File: config.mk
export PLATFORM = asap7
export DESIGN_NAME = crc_rec_param_flat
export DESIGN_NICKNAME = d
export VERILOG_FILES = /design/src/rtl/crc_pkg.sv /design/src/rtl/crc_rec_param_if.sv /design/src/rtl/crc_lfsr_step.sv /design/src/rtl/crc_rec_param.sv /design/src/flat_wrapper.sv
export SDC_FILE = /design/constraint.sdc
export NUM_CORES = 1
export LEC_CHECK = 0
export BUFFER_PORTS_ARGS = -buffer_cell BUFx3_ASAP7_75t_R
export CORE_MARGIN = 1
export CORE_UTILIZATION = 62
export CORNER = WC
export CTS_CLUSTER_DIAMETER = 15
export DETAILED_ROUTE_END_ITERATION = 8
export GPL_ROUTABILITY_DRIVEN = 0
export GPL_TIMING_DRIVEN = 0
export MAX_ROUTING_LAYER = M5
export PLACE_DENSITY = 0.86
export SYNTH_ARGS = -nofsm -noshare
export SYNTH_HDL_FRONTEND = slang
export SYNTH_SLANG_ARGS = --single-unit
File: constraint.sdc
# times in ps, capacitances in fF
create_clock -name clk -period 1240 [get_ports clk]
set_input_delay 248 -clock clk [delete_from_list [all_inputs] [get_ports clk]]
set_output_delay 248 -clock clk [all_outputs]
set_load 0.5 [all_outputs]
File: src/rtl/crc_pkg.sv
// Shared CRC definitions: verdict cause encodings, receiver FSM states and the
// default CRC-16 constants used by the receive checker and future transmitter.
package crc_pkg;

    typedef enum logic [1:0] {
        CAUSE_OK      = 2'd0,
        CAUSE_CRC     = 2'd1,
        CAUSE_RUNT    = 2'd2,
        CAUSE_PARTIAL = 2'd3
    } crc_cause_t;

    typedef enum logic {
        IDLE = 1'b0,
        RECV = 1'b1
    } crc_state_t;

    localparam logic [15:0] CRC16_POLY    = 16'h8005;
    localparam logic [15:0] CRC16_INIT    = 16'hFFFF;
    localparam logic [15:0] CRC16_RESIDUE = 16'h0000;

endpackage

File: src/rtl/crc_rec_param_if.sv
// Bit-serial frame port of the CRC receive checker plus its verdict and debug outputs.
interface crc_rec_param_if
    import crc_pkg::*;
#(
    parameter int CRC_W = 16,
    parameter int CNT_W = 8
) ();

    // Framing: enable stays high for every bit-time of a frame and data_in is
    // sampled on each such edge; the first edge with enable low closes the frame
    // and crc_valid pulses for one cycle afterwards (no backpressure exists).
    logic             enable;
    logic             data_in;
    logic             clr_count;
    logic             busy;
    logic             crc_valid;
    logic             crc_error;
    logic [1:0]       err_cause;
    logic [CRC_W-1:0] residue;
    logic [CNT_W-1:0] err_count;
    crc_state_t       dbg_state;

    modport master (
        output enable, data_in, clr_count,
        input  busy, crc_valid, crc_error, err_cause, residue, err_count, dbg_state
    );

    modport slave (
        input  enable, data_in, clr_count,
        output busy, crc_valid, crc_error, err_cause, residue, err_count, dbg_state
    );

endinterface

File: src/rtl/crc_lfsr_step.sv
// Single-bit Galois CRC update, MSB-first; shared by the receive checker and transmitter.
module crc_lfsr_step
    import crc_pkg::*;
#(
    parameter int               CRC_W = 16,
    parameter logic [CRC_W-1:0] POLY  = CRC_W'(CRC16_POLY)
) (
    input  logic [CRC_W-1:0] crc_in,
    input  logic             bit_in,
    output logic [CRC_W-1:0] crc_out
);

    logic fb;

    always_comb begin
        fb      = crc_in[CRC_W-1] ^ bit_in;
        crc_out = {crc_in[CRC_W-2:0], 1'b0} ^ (fb ? POLY : '0);
    end

endmodule

File: src/rtl/crc_rec_param.sv
// Parametrised serial CRC receive checker: accumulates a CRC over an enable-framed
// bit stream, optionally skipping symbol framing bits, and issues a one-cycle verdict.
module crc_rec_param
    import crc_pkg::*;
#(
    parameter int               CRC_W   = 16,
    parameter logic [CRC_W-1:0] POLY    = CRC_W'(CRC16_POLY),
    parameter logic [CRC_W-1:0] INIT    = '1,
    parameter logic [CRC_W-1:0] RESIDUE = '0,
    parameter bit               FRAMED  = 1'b1,
    parameter int               SYM_LEN = 10,
    parameter int               CNT_W   = 8
) (
    input logic            clk,
    input logic            reset,
    crc_rec_param_if.slave bus
);

    localparam int               SYM_W    = $clog2(SYM_LEN);
    localparam logic [SYM_W-1:0] SYM_LAST = SYM_W'(SYM_LEN - 1);

    crc_state_t       state, state_nxt;
    logic [CRC_W-1:0] crc, crc_nxt, crc_step;
    logic [SYM_W-1:0] sym_cnt, sym_nxt;
    logic             data_seen, seen_nxt;
    logic             valid_q, valid_nxt;
    logic             error_q, error_nxt;
    crc_cause_t       cause_q, cause_nxt;
    logic [CRC_W-1:0] residue_q, residue_nxt;
    logic [CNT_W-1:0] count_q, count_nxt;
    logic             take_bit;
    logic             is_data;

    crc_lfsr_step #(.CRC_W(CRC_W), .POLY(POLY)) u_step (
        .crc_in  (crc),
        .bit_in  (bus.data_in),
        .crc_out (crc_step)
    );

    always_ff @(posedge clk or negedge reset) begin
        if (!reset) begin
            state     <= IDLE;
            crc       <= INIT;
            sym_cnt   <= '0;
            data_seen <= 1'b0;
            valid_q   <= 1'b0;
            error_q   <= 1'b0;
            cause_q   <= CAUSE_OK;
            residue_q <= '0;
            count_q   <= '0;
        end else begin
            state     <= state_nxt;
            crc       <= crc_nxt;
            sym_cnt   <= sym_nxt;
            data_seen <= seen_nxt;
            valid_q   <= valid_nxt;
            error_q   <= error_nxt;
            cause_q   <= cause_nxt;
            residue_q <= residue_nxt;
            count_q   <= count_nxt;
        end
    end

    always_comb begin
        state_nxt   = state;
        crc_nxt     = crc;
        sym_nxt     = sym_cnt;
        seen_nxt    = data_seen;
        valid_nxt   = 1'b0;
        cause_nxt   = CAUSE_OK;
        residue_nxt = residue_q;
        count_nxt   = count_q;
        take_bit    = 1'b0;
        is_data     = !FRAMED || (sym_cnt != '0 && sym_cnt != SYM_LAST);

        case (state)
            IDLE: begin
                if (bus.enable) begin
                    state_nxt = RECV;
                    take_bit  = 1'b1;
                end
            end
            RECV: begin
                if (bus.enable) begin
                    take_bit = 1'b1;
                end else begin
                    state_nxt   = IDLE;
                    valid_nxt   = 1'b1;
                    residue_nxt = crc;
                    crc_nxt     = INIT;
                    sym_nxt     = '0;
                    seen_nxt    = 1'b0;
                    // A frame with no data bits always ends mid-symbol when framed,
                    // so runt is tested first or it could never be reported.
                    if (!data_seen)                        cause_nxt = CAUSE_RUNT;
                    else if (FRAMED && sym_cnt != '0)      cause_nxt = CAUSE_PARTIAL;
                    else if (crc != RESIDUE)               cause_nxt = CAUSE_CRC;
                    else                                   cause_nxt = CAUSE_OK;
                end
            end
            default: state_nxt = IDLE;
        endcase

        if (take_bit) begin
            sym_nxt = (sym_cnt == SYM_LAST) ? '0 : sym_cnt + 1'b1;
            if (is_data) begin
                crc_nxt  = crc_step;
                seen_nxt = 1'b1;
            end
        end

        error_nxt = valid_nxt && (cause_nxt != CAUSE_OK);

        // The counter moves on the verdict edge, so a clear on that same edge keeps the new error.
        if (bus.clr_count)
            count_nxt = error_nxt ? CNT_W'(1) : '0;
        else if (error_nxt && count_q != '1)
            count_nxt = count_q + 1'b1;
    end

    assign bus.busy      = (state == RECV);
    assign bus.crc_valid = valid_q;
    assign bus.crc_error = error_q;
    assign bus.err_cause = cause_q;
    assign bus.residue   = residue_q;
    assign bus.err_count = count_q;
    assign bus.dbg_state = state;

endmodule
File: src/flat_wrapper.sv
// flat-port wrapper written by rule: the top's interface ports become plain ports
module crc_rec_param_flat import crc_pkg::*;
#(
    parameter int               CRC_W   = 16,
    parameter logic [CRC_W-1:0] POLY    = CRC_W'(CRC16_POLY),
    parameter logic [CRC_W-1:0] INIT    = '1,
    parameter logic [CRC_W-1:0] RESIDUE = '0,
    parameter bit               FRAMED  = 1'b1,
    parameter int               SYM_LEN = 10,
    parameter int               CNT_W   = 8
)
  (clk, reset, bus_enable, bus_data_in, bus_clr_count, bus_busy, bus_crc_valid, bus_crc_error, bus_err_cause, bus_residue, bus_err_count, bus_dbg_state);
  crc_rec_param_if #(.CRC_W(CRC_W), .CNT_W(CNT_W)) bus_i ();
  input logic clk;
  input logic reset;
  input wire logic [$bits(bus_i.enable)-1:0] bus_enable;
  input wire logic [$bits(bus_i.data_in)-1:0] bus_data_in;
  input wire logic [$bits(bus_i.clr_count)-1:0] bus_clr_count;
  output wire logic [$bits(bus_i.busy)-1:0] bus_busy;
  output wire logic [$bits(bus_i.crc_valid)-1:0] bus_crc_valid;
  output wire logic [$bits(bus_i.crc_error)-1:0] bus_crc_error;
  output wire logic [$bits(bus_i.err_cause)-1:0] bus_err_cause;
  output wire logic [$bits(bus_i.residue)-1:0] bus_residue;
  output wire logic [$bits(bus_i.err_count)-1:0] bus_err_count;
  output wire logic [$bits(bus_i.dbg_state)-1:0] bus_dbg_state;
  assign bus_i.enable = bus_enable;
  assign bus_i.data_in = bus_data_in;
  assign bus_i.clr_count = bus_clr_count;
  assign bus_busy = bus_i.busy;
  assign bus_crc_valid = bus_i.crc_valid;
  assign bus_crc_error = bus_i.crc_error;
  assign bus_err_cause = bus_i.err_cause;
  assign bus_residue = bus_i.residue;
  assign bus_err_count = bus_i.err_count;
  assign bus_dbg_state = bus_i.dbg_state;
  crc_rec_param #(.CRC_W(CRC_W), .POLY(POLY), .INIT(INIT), .RESIDUE(RESIDUE), .FRAMED(FRAMED), .SYM_LEN(SYM_LEN), .CNT_W(CNT_W)) u_core (.clk(clk), .reset(reset), .bus(bus_i));
endmodule
Word level (Yosys, flattened, before mapping)
Index checks and enable logic that the tools add are counted.

Flip-flop bits (word level): 50. Input port bits: 5. Output and inout port bits: 30. Word-level logic and storage cells: 52.

Add/sub/neg operators: 2. Eq/ne operators: 4. Mux-type cells: 24. Bitwise logic cells: 3. Reduce and logical (&&, ||, !) cells: 10.

Operator list (number): 16-bit two-way mux (5); 4-bit two-way mux (4); 8-bit two-way mux (2); 16-bit nonzero test (1); 16-bit bitwise XOR (1); 1-bit two-way mux (9); 8-bit by 1-bit adder with 8-bit output (second input constant) (1); 2-bit two-way mux (4); 8-bit inequality test (second input constant) (1); 2-bit nonzero test (3); 4-bit by 1-bit adder with 4-bit output (second input constant) (1); 4-bit equality test (second input constant) (1); 4-bit inequality test (second input constant) (1); 2-bit AND reduction (2); 4-bit nonzero test (1); 1-bit logical AND (3); 2-bit by 1-bit inequality test with 1-bit output (second input constant) (1); 1-bit inverter (1); 1-bit bitwise XOR (1).

Logic depth before layout (Yosys ltp)
Gate-level depths: netlist of the first run.

Depth in word-level cells: 11. Depth in mapped cells: 7. Depth with buffers taken out: 6.

By module
From an unflattened synthesis of the first run, not the netlist that was laid out.

Cell total of the unflattened synthesis: 267. Area total of the unflattened synthesis: 37.427 sq um.

By module, submodules not included: crc_rec_param (times used 1, cells each 249, area each 35.838 sq um, seq. area each 18.954 sq um); crc_lfsr_step (times used 1, cells each 18, area each 1.589 sq um, seq. area each 0.000 sq um).

Worst setup path after synthesis of the first run
OpenSTA, ideal clock, no wires.

Path type: input to register. Start point: input port bus_enable. End point: register u_core.count_q[5], in the netlist u_core.bus.err_count[5]. Library setup time: 34.2 ps. Arrival: 527.8 ps. Required time: 1205.8 ps. Setup slack: 678.1 ps. Cell stages on the path: 7. Path buffers: 2. Cell sequence: BUFx3 > OR2x2 > BUFx3 > AO31x2 > INVx3 > AND5x1 > OA21x2.

Word-level cells in the longest chain between the ends: 6. Elaborated cells on any way between the ends: 8. Those cells by class: mux (4); reduce/logical (4).

Ends and longest elaborated chain: start: declaration (line flat_wrapper.sv:16) `input wire logic [$bits(bus_i.enable)-1:0] bus_enable;`; 2-bit two-way mux (line crc_rec_param.sv:84) `if (bus.enable) begin`; 2-bit two-way mux (line crc_rec_param.sv:76) `case (state)`; 2-bit nonzero test (line crc_rec_param.sv:112) `error_nxt = valid_nxt && (cause_nxt != CAUSE_OK);`; 1-bit logical AND (*) (line crc_rec_param.sv:112); via u_core.error_nxt (line crc_rec_param.sv:27) `logic error_q, error_nxt;`; 1-bit logical AND (*) (line crc_rec_param.sv:117) `else if (error_nxt && count_q != '1)`; 2-bit nonzero test (no line) (*); end signal: assignment (line crc_rec_param.sv:60) `count_q <= count_nxt;`; end: declaration (line crc_rec_param.sv:30) `logic [CNT_W-1:0] count_q, count_nxt;`.

Mark *: on every way through the listed nets, which the timed path passes. The rest lies on a longest branch. A chain may end at the register's enable or synchronous reset.

Final worst setup path of the first run
Start point: register u_core.count_q[0], in the netlist u_core.bus.err_count[0]. End point: output port bus_err_count[0].

RTL lines: end: declaration (line flat_wrapper.sv:24) `output wire logic [$bits(bus_i.err_count)-1:0] bus_err_count;`.

No word-level cell between the ends.

==> results of run 1 <==
==> synthesized netlist by cell type, types with 2 or more instances <==
cell type | number | area share (%)
AND2x2_ASAP7_75t_R | 5 | 1.2
AND3x1_ASAP7_75t_R | 22 | 5.4
AND4x1_ASAP7_75t_R | 6 | 1.7
AO21x1_ASAP7_75t_R | 8 | 2.0
AO22x1_ASAP7_75t_R | 2 | 0.74
AO31x2_ASAP7_75t_R | 5 | 3.3
AOI21x1_ASAP7_75t_R | 16 | 5.2
BUFx2_ASAP7_75t_R | 8 | 1.6
BUFx3_ASAP7_75t_R | 2 | 0.49
DFFASRHQNx1_ASAP7_75t_R | 50 | 53
INVx1_ASAP7_75t_R | 38 | 4.7
NAND2x1_ASAP7_75t_R | 20 | 4.9
NOR2x1_ASAP7_75t_R | 4 | 0.98
OA21x2_ASAP7_75t_R | 21 | 6.0
OR2x2_ASAP7_75t_R | 5 | 1.2
OR3x1_ASAP7_75t_R | 6 | 1.5
OR5x1_ASAP7_75t_R | 2 | 0.65
XOR2x2_ASAP7_75t_R | 3 | 1.4
==> state kept, by name, indices dropped and copies added (netlist names) <==
signal,cells
u_core.bus.residue,16
u_core.crc,16
u_core.bus.err_count,8
u_core.sym_cnt,4
u_core.bus.err_cause,2
u_core.bus.busy,1
u_core.bus.crc_error,1
u_core.bus.crc_valid,1
u_core.data_seen,1
==> report_power, final <==
part           internal, mW  switching (mW)
Sequential           0.0384         0.00465
Combinational        0.0112          0.0104
Clock               0.00465          0.0128
Total                0.0542          0.0279
==> metrics by stage <==
step / std cells / instance area [um^2] / util [%]
global route: 379 / 42.98 / 78.55
global placement: 371 / 42.31 / 77.32
CTS: 379 / 42.98 / 78.55
detailed placement: 371 / 42.31 / 77.32
floorplan: 283 / 37.76 / -
finish: 379 / 42.98 / 78.55
==> path summary, 6_finish.rpt <==
check	start	endpoint	slack (ps)	depth (start not counted)
max	u_core.bus.err_count[0]	bus_err_count[0]	698	2
min	u_core.crc[3]	u_core.crc[4]	91	1
max reg2reg	u_core.bus.err_count[0]	u_core.bus.err_count[5]	803	5
min reg2reg	u_core.crc[3]	u_core.crc[4]	91	1
max in group asynchronous	reset	u_core.crc[6]	932	1
min in group asynchronous	reset	u_core.bus.residue[0]	190	1
==> layout make-up <==
| class | count | area (um^2) |
|---|---|---|
| plain buffers | 11 | 0.9040 |
| repair buffers | 34 | 2.974 |
| clock inverters | 3 | 0.3062 |
| flip-flops and latches | 50 | 18.95 |
| multi-input cells | 132 | 13.92 |
| inverters | 40 | 1.793 |
| fillers | 272 | 11.74 |
| tie cells | 50 | 2.187 |
| well taps | 54 | 1.575 |
| clock buffers | 5 | 0.3645 |
==> cells by family (layout without fill, tap and decap cells) <==
| kind of cell | after synthesis | count (layout) | share of synthesized area (%) |
|---|---|---|---|
| simple gates | 72 | 72 | 18.22 |
| compound gates | 56 | 56 | 19.07 |
| xor+xnor | 4 | 4 | 1.801 |
| flops | 50 | 50 | 53.21 |
| other cells | 1 | 50 | 0.1228 |
| buf+inv | 51 | 93 | 7.573 |
==> metal layers <==
| metal | vias up | track usage, % |
|---|---|---|
| M4 | 23 | 2.144 |
| M3 | 142 | 16.39 |
| M6 | 0 | - |
| M1 | 897 | - |
| M2 | 1327 | 19.42 |
| M5 | 0 | 2.382 |
| M7 | - | - |
==> impl_metrics.toml, run 1 <==
[cells_and_area]
final_nets = 329
final_layout_size_suffix_gt1_share_pct = 29.85
num_antenna_cells = 0
flow.area_growth_from_synthesis_pct = 20.67
commonest_cells_after_routing_fill_and_taps_aside = "50 x DFFASRHQNx1_ASAP7_75t_R, 50 x TIEHIx1_ASAP7_75t_R, 38 x INVx1_ASAP7_75t_R, 36 x BUFx3_ASAP7_75t_R, 22 x AND3x1_ASAP7_75t_R"

[critical_path]
critical_path_start_type = "flop"
worst_setup_path_end_kind = "output pin"
critical_path_class = "reg -> out"
critPathArrivalTime_ps = 294
path_delay_family = "flip-flops"
critical_path_peak_fanout = 6
timing.critical_path.slowest_stage_cell = "DFFASRHQNx1_ASAP7_75t_R"
required_ps = 992
cp_cell_sequence = "INVx1 -> BUFx3"
cpPeakStageDelay_ps = 136
critical_path_buf_inv_count = 2

[floorplan]
std_cell_rows = 27
die_footprint_um2 = 91.76
floorplan.die.height_um = 9.579
die_w_um = 9.579
floorplan.initialDensity_pct = 65.09
standard_cell_core_area_um2 = 54.72
pin_count = 35

[clock_network]
cts_tree = "done"
cts_resized = 0
cts_made_buffers = 5
htree_levels = 2
cts_root_buf = "BUFx2_ASAP7_75t_R"
cts.reportedPaths.clkPinSlew_ps = 76
post_cts_repair_setup_buffers = 0
clock_latency_ps = 88
clock_tree.buffer_depth = 2
cts_hold_buf = 0
clock_sinks = 50

[drt]
drc_errors = 0
num_vias = 2389
m3WireLength_um = 281
drtAntennaViolNets = 0
totalWireLength_um = 575
highest-signal-layer = "M5"
avgRoutedWirePerCell_um = 1.517
wl_m4_um = 64
drt-m2-wl_um = 211
initial_detailed_routing_violation_count = 45
drt_pre_antenna_iters = 2
via_per_inst = 6.303

[sta]
finalClockSkew_ps = 10.78
period_minus_slack_ps = 542.1
hold_viol = 0
max_slew.worst_pin.slew_ps = 249.0
setup-tns-final_ps = 0
final.setup.worst_slack_ps = 697.9
final-setup-viol-count = 0
finalCritPeriodShare_pct = 43.72
max_freq_mhz = 1845
finalMaxSlewViolations = 0
grt_setup_unrepaired = "false"
worst_slew_margin_rel_pct = 22.17
worst_hold_slack_ps = 90.70

[grt]
globalRoute.totalOverflow = 0
grt_pass1_wl_um = 975
first_global_vias = 2212
grt_start_max_net_pins = 51
grt.total_usage_pct = 10.74

[synthesis]
mappedNetlistArea_um2 = 35.62
synth_cell_type_count = 29
ys_seq_area_share_pct = 53.21
avgSynthCellArea_um2 = 0.1522
ys_ff_latch = 50
synth_cells = 234
yosys_warnings = 1
synth_ff_type = "DFFASRHQNx1_ASAP7_75t_R"
async_reset_ff_share_pct = 100.0

[pwr]
total_power_density_per_cell_area_nw_per_um2 = 1921
total_power_mw = 0.08259
irDropWorstVdd_mv = 0.6847
leakage_nw = 431.5

[min_path]
min_path_type = "reg -> reg"

[placed_design]
place.detailed.hpwl_um = 437.2
placement.setup.worst_slack_ps = 632.4
port_buffers = 34

[outcome]
run_status = "complete, no violations"

[flow_run]
timing.max_cap.violations = 0
Power figures use the tool's default switching activity.
==> inputs of run 2 (changes only) <==
--- a/config.mk
+++ b/config.mk
@@ -7,14 +7,14 @@
 export LEC_CHECK = 0
 export BUFFER_PORTS_ARGS = -buffer_cell BUFx3_ASAP7_75t_R
 export CORE_MARGIN = 1
-export CORE_UTILIZATION = 62
+export CORE_UTILIZATION = 58
 export CORNER = WC
 export CTS_CLUSTER_DIAMETER = 15
 export DETAILED_ROUTE_END_ITERATION = 8
 export GPL_ROUTABILITY_DRIVEN = 0
 export GPL_TIMING_DRIVEN = 0
 export MAX_ROUTING_LAYER = M5
-export PLACE_DENSITY = 0.86
+export PLACE_DENSITY = 0.81
 export SYNTH_ARGS = -nofsm -noshare
 export SYNTH_HDL_FRONTEND = slang
 export SYNTH_SLANG_ARGS = --single-unit
==> constraint.sdc (replaced) <==
# times in ps, capacitances in fF
create_clock -name clk -period 534 [get_ports clk]
set_input_delay 106.8 -clock clk [delete_from_list [all_inputs] [get_ports clk]]
set_output_delay 106.8 -clock clk [all_outputs]
set_load 0.5 [all_outputs]
==> impl_metrics.toml, run 2 (same netlist as run 1, synthesis figures left out) <==
[clock_network]
htree_levels = 2
cts_resized = 0
cts_root_buf = "BUFx2_ASAP7_75t_R"
cts_hold_buf = 0
clock_sinks = 50
cts_tree = "done"
cts_made_buffers = 5
clock_latency_ps = 86
cts.reportedPaths.clkPinSlew_ps = 72
clock_tree.buffer_depth = 2
post_cts_repair_setup_buffers = 0

[grt]
grt.total_usage_pct = 10.15
globalRoute.totalOverflow = 0
grt_pass1_wl_um = 985
grt_start_max_net_pins = 51
first_global_vias = 2188

[drt]
totalWireLength_um = 593
drc_errors = 0
drt_pre_antenna_iters = 3
via_per_inst = 6.275
avgRoutedWirePerCell_um = 1.552
num_vias = 2397
initial_detailed_routing_violation_count = 59
m3WireLength_um = 308
wl_m4_um = 55
drtAntennaViolNets = 0
drt-m2-wl_um = 216

[cells_and_area]
finish.utilization_pct = 73.24
final_layout_size_suffix_gt1_share_pct = 30.06
num_antenna_cells = 0
final_design_area_no_fill_um2 = 43.05
flow.area_growth_from_synthesis_pct = 20.88
finalNonFillerCells = 382
commonest_cells_after_routing_fill_and_taps_aside = "50 x DFFASRHQNx1_ASAP7_75t_R, 50 x TIEHIx1_ASAP7_75t_R, 38 x INVx1_ASAP7_75t_R, 36 x BUFx3_ASAP7_75t_R, 22 x AND3x1_ASAP7_75t_R"
final_nets = 330

[floorplan]
floorplan.initialDensity_pct = 60.59
die_footprint_um2 = 96.75
standard_cell_core_area_um2 = 58.79
std_cell_rows = 28
floorplan.die.height_um = 9.836
pin_count = 35
die_w_um = 9.836

[critical_path]
critical_path_class = "reg -> reg"
critical_path_peak_fanout = 6
critical_path_start_type = "flop"
regToRegSetupSlack_ps = 85
required_ps = 593
critPathArrivalTime_ps = 508
worst_setup_path_end_kind = "flop"

[pwr]
total_power_density_per_cell_area_nw_per_um2 = 4387
leakage_nw = 431.0
irDropWorstVdd_mv = 1.423
total_power_mw = 0.1889

[min_path]
min_path_type = "in -> reg"

[sta]
finalCritPeriodShare_pct = 83.99
hold_viol = 0
finalClockSkew_ps = 10.29
grt_setup_unrepaired = "false"
setup-tns-final_ps = 0
finalMaxSlewViolations = 0
worst_slew_margin_rel_pct = 22.58
final.setup.worst_slack_ps = 85.47
period_minus_slack_ps = 448.5
max_slew.worst_pin.slew_ps = 247.7
final-setup-viol-count = 0
worst_hold_slack_ps = 25.61
max_freq_mhz = 2230

[placed_design]
place.detailed.hpwl_um = 450.1
port_buffers = 34
placement.setup.worst_slack_ps = 64.20
numPlacedInstances = 373
placed_area_um2 = 42.37

[flow_run]
timing.max_cap.violations = 0

[outcome]
run_status = "complete, no violations"
run 2: cell types whose count changed in the layout (fill, tap and decap cells not counted):
cell / previous run / this run
INVx5_ASAP7_75t_R: 0 / 1
BUFx2_ASAP7_75t_R: 13 / 14
INVx6_ASAP7_75t_R: 2 / 0
INVx3_ASAP7_75t_R: 2 / 3
run 2: layer usage:
metal  track usage (%)  share of wire [%]  up-vias
M3               16.24                 52      149
M4               2.039                9.3       23
M1                   -                  -      899
M7                   -                  0        -
M5               1.821                2.0        0
M2               17.81                 36     1326
M6                   -                  0        0
run 2: final timing paths:
path,start,end,cells past startpoint
hold / removal,bus_clr_count,u_core.bus.err_count[6],2
hold reg to reg,u_core.crc[11],u_core.crc[12],1
setup / recovery,u_core.bus.err_count[0],u_core.bus.err_count[5],5
min in group asynchronous,reset,u_core.bus.residue[1],1
max in group asynchronous,reset,u_core.crc[11],1
setup reg to reg,u_core.bus.err_count[0],u_core.bus.err_count[5],5
run 2: critical path, stage by stage (launching register included):
cell	delay, ps
DFFASRHQNx1_ASAP7_75t_R	136
OR5x1_ASAP7_75t_R	93
OR3x1_ASAP7_75t_R	64
NOR2x1_ASAP7_75t_R	43
OA31x2_ASAP7_75t_R	52
OA21x2_ASAP7_75t_R	33
run 2: layout make-up:
class	count	area (um^2)
plain buffers	11	0.9040
clock buffers	5	0.3645
clock inverters	3	0.2479
fillers	324	15.73
inverters	40	1.793
multi-input cells	132	13.92
flip-flops and latches	50	18.95
well taps	56	1.633
tie cells	50	2.187
repair buffers	35	3.047
run 2: where the power goes:
| part | total, mW | internal (mW) | switching (mW) |
|---|---|---|---|
| logic | 0.0506 | 0.0260 | 0.0242 |
| registers | 0.100 | 0.0892 | 0.0108 |
| clock network | 0.0382 | 0.0101 | 0.0281 |
==> inputs of run 3 (changes only) <==
--- a/config.mk
+++ b/config.mk
@@ -5,6 +5,7 @@
 export SDC_FILE = /design/constraint.sdc
 export NUM_CORES = 1
 export LEC_CHECK = 0
+export ABC_AREA = 1
 export BUFFER_PORTS_ARGS = -buffer_cell BUFx3_ASAP7_75t_R
 export CORE_MARGIN = 1
 export CORE_UTILIZATION = 58
==> constraint.sdc (replaced) <==
# times in ps, capacitances in fF
create_clock -name clk -period 465 [get_ports clk]
set_input_delay 93 -clock clk [delete_from_list [all_inputs] [get_ports clk]]
set_output_delay 93 -clock clk [all_outputs]
set_load 0.5 [all_outputs]
==> impl_metrics.toml, run 3 <==
[outcome]
run_status = "complete, no violations"

[sta]
final-setup-viol-count = 0
max_slew.worst_pin.slew_ps = 251.6
finalCritPeriodShare_pct = 96.64
grt_setup_unrepaired = "false"
hold_viol = 0
final.setup.worst_slack_ps = 15.62
period_minus_slack_ps = 449.4
finalClockSkew_ps = 9.871
setup-tns-final_ps = 0
worst_slew_margin_rel_pct = 21.36
finalMaxSlewViolations = 0
max_freq_mhz = 2225

[critical_path]
length_in_cells_of_the_worst_reg_to_reg_path = 8
critical_path_buf_inv_count = 3
critical_path_peak_fanout = 10
cpPeakStageDelay_ps = 134
critPathArrivalTime_ps = 512
cp_cell_sequence = "INVx2 -> NAND2x1 -> OA21x2 -> OA21x2 -> NOR2x2 -> BUFx3 -> AO22x1 -> INVx2"
path_delay_family = "compound AO/OA/AOI/OAI gates"
worst_setup_path_end_kind = "flop"
regToRegSetupSlack_ps = 16
critical_path_start_type = "flop"
required_ps = 528
critical_path_class = "reg -> reg"
crit_reg_reg_startpoint = "u_core.sym_cnt[0]"
regToRegEndpoint = "u_core.crc[14]"
timing.critical_path.slowest_stage_cell = "DFFASRHQNx1_ASAP7_75t_R"

[drt]
drc_errors = 0
initial_detailed_routing_violation_count = 44
wl_m4_um = 41
num_vias = 2257
totalWireLength_um = 533
drt_pre_antenna_iters = 3
drt-m2-wl_um = 217
m3WireLength_um = 256
drtAntennaViolNets = 0
avgRoutedWirePerCell_um = 1.346
via_per_inst = 5.699

[placed_design]
placement.setup.worst_slack_ps = 33.49
numPlacedInstances = 387
port_buffers = 33
place.detailed.hpwl_um = 401.4

[clock_network]
cts_root_buf = "BUFx2_ASAP7_75t_R"
cts_hold_buf = 1
clock_latency_ps = 87
clock_tree.buffer_depth = 2
cts_resized = 0
cts.reportedPaths.clkPinSlew_ps = 74
clock_sinks = 50
cts_tree = "done"
cts_made_buffers = 5
post_cts_repair_setup_buffers = 0
htree_levels = 2

[cells_and_area]
finalNonFillerCells = 396
num_antenna_cells = 0
final_nets = 342
multiInputGateArea_um2 = 14.17
commonest_cells_after_routing_fill_and_taps_aside = "50 x DFFASRHQNx1_ASAP7_75t_R, 50 x TIEHIx1_ASAP7_75t_R, 42 x INVx1_ASAP7_75t_R, 34 x BUFx3_ASAP7_75t_R"
final_layout_size_suffix_gt1_share_pct = 26.63
layout.area.seq_um2 = 18.95
n_fill_cell = 314
flow.area_growth_from_synthesis_pct = 20.88

[min_path]
worstHoldStart = "bus_clr_count"
hold_path_depth = 3
min_path_type = "in -> reg"
min_to = "u_core.bus.err_count[5]"

[pwr]
irDropWorstVdd_mv = 1.780
leakage_nw = 390.2
total_power_density_per_cell_area_nw_per_um2 = 5428
total_power_mw = 0.2405

[synthesis]
netlist.area_leader.share_pct = 51.71
avgSynthCellArea_um2 = 0.1484
mappedNetlistArea_um2 = 36.65
synth_ff_type = "DFFASRHQNx1_ASAP7_75t_R"
async_reset_ff_share_pct = 100.0
yosys_warnings = 1
synthMostInstantiatedCell = "DFFASRHQNx1_ASAP7_75t_R"
post-synth-top-area-cell = "DFFASRHQNx1_ASAP7_75t_R"
netlist_top_cells_area = "DFFASRHQNx1_ASAP7_75t_R 52%, AO22x1_ASAP7_75t_R 5.7%, NAND2x1_ASAP7_75t_R 5.5%, NOR2x1_ASAP7_75t_R 5.5%, AO21x1_ASAP7_75t_R 5.0%"
synth_cells = 247
ys_top_cells_by_count = "50 x DFFASRHQNx1_ASAP7_75t_R, 42 x INVx1_ASAP7_75t_R, 23 x NAND2x1_ASAP7_75t_R, 23 x NOR2x1_ASAP7_75t_R, 21 x AO21x1_ASAP7_75t_R"
ys_ff_latch = 50
ys_seq_area_share_pct = 51.71
synth_cell_type_count = 27

[flow_run]
timing.max_cap.violations = 0

[grt]
grt_start_max_net_pins = 51
grt_pass1_wl_um = 912
first_global_vias = 2102
grt.total_usage_pct = 9.226
globalRoute.totalOverflow = 0

[floorplan]
pin_count = 35
floorplan.initialDensity_pct = 59.38
die_w_um = 9.949
floorplan.die.height_um = 9.949
std_cell_rows = 29
die_footprint_um2 = 98.98
standard_cell_core_area_um2 = 61.73
[run 3: cells by family after synthesis]
logic type | share of synthesized area, %
other cells | 0.1193
buf+inv | 9.507
flops | 51.71
xor+xnor | 2.188
simple gates | 18.81
compound gates | 17.66
[run 3: area by class of cell]
class | count | area share (%)
clock inverters | 3 | 1.119
tie cells | 50 | 4.936
multi-input cells | 130 | 31.98
inverters | 58 | 6.351
plain buffers | 8 | 1.514
flip-flops and latches | 50 | 42.78
repair buffers | 34 | 6.680
clock buffers | 5 | 0.8226
well taps | 58 | 3.817
[run 3: per-layer routing]
layer	up-vias	GRT usage [%]	part of all wire, %
M1	892	-	-
M2	1244	16.98	41
M3	100	13.62	48
M4	21	2.109	7.7
M5	0	2.071	3.2
M6	0	-	0
M7	-	-	0
[run 3: tightest hold or removal path, cell delays in order]
cell                 delay, ps
BUFx6f_ASAP7_75t_R          27
OAI21x1_ASAP7_75t_R         19
NAND2x1_ASAP7_75t_R          9
[run 3: how the worst max path moves through the flow]
stage / startpoint / endpoint / slack (ps) / cells after the start
2_1_floorplan: u_core.sym_cnt[0] / u_core.crc[12] / 66 / 8
3_3_place_gp: u_core.sym_cnt[0] / u_core.crc[11] / 39 / 8
3_5_place_dp: u_core.sym_cnt[0] / u_core.crc[9] / 33 / 8
4_1_cts: u_core.sym_cnt[0] / u_core.crc[14] / 19 / 8
5_1_grt: u_core.sym_cnt[0] / u_core.crc[14] / 3 / 8
6_report: u_core.sym_cnt[0] / u_core.crc[14] / 16 / 8
[run 3: metrics by stage]
stage               hold WS, ps  utilization, %  cell area, um^2
floorplan                 50.16               -            38.80
global placement          102.4           70.26            43.38
detailed placement        102.3           70.26            43.38
CTS                       23.82           71.78            44.31
global route              20.55           71.78            44.31
finish                    25.85           71.78            44.31
[run 3: report_power, final]
part           internal [mW]  total [mW]  switching, mW
clock network         0.0122      0.0461         0.0338
registers              0.106       0.122         0.0152
logic                 0.0363      0.0727         0.0361
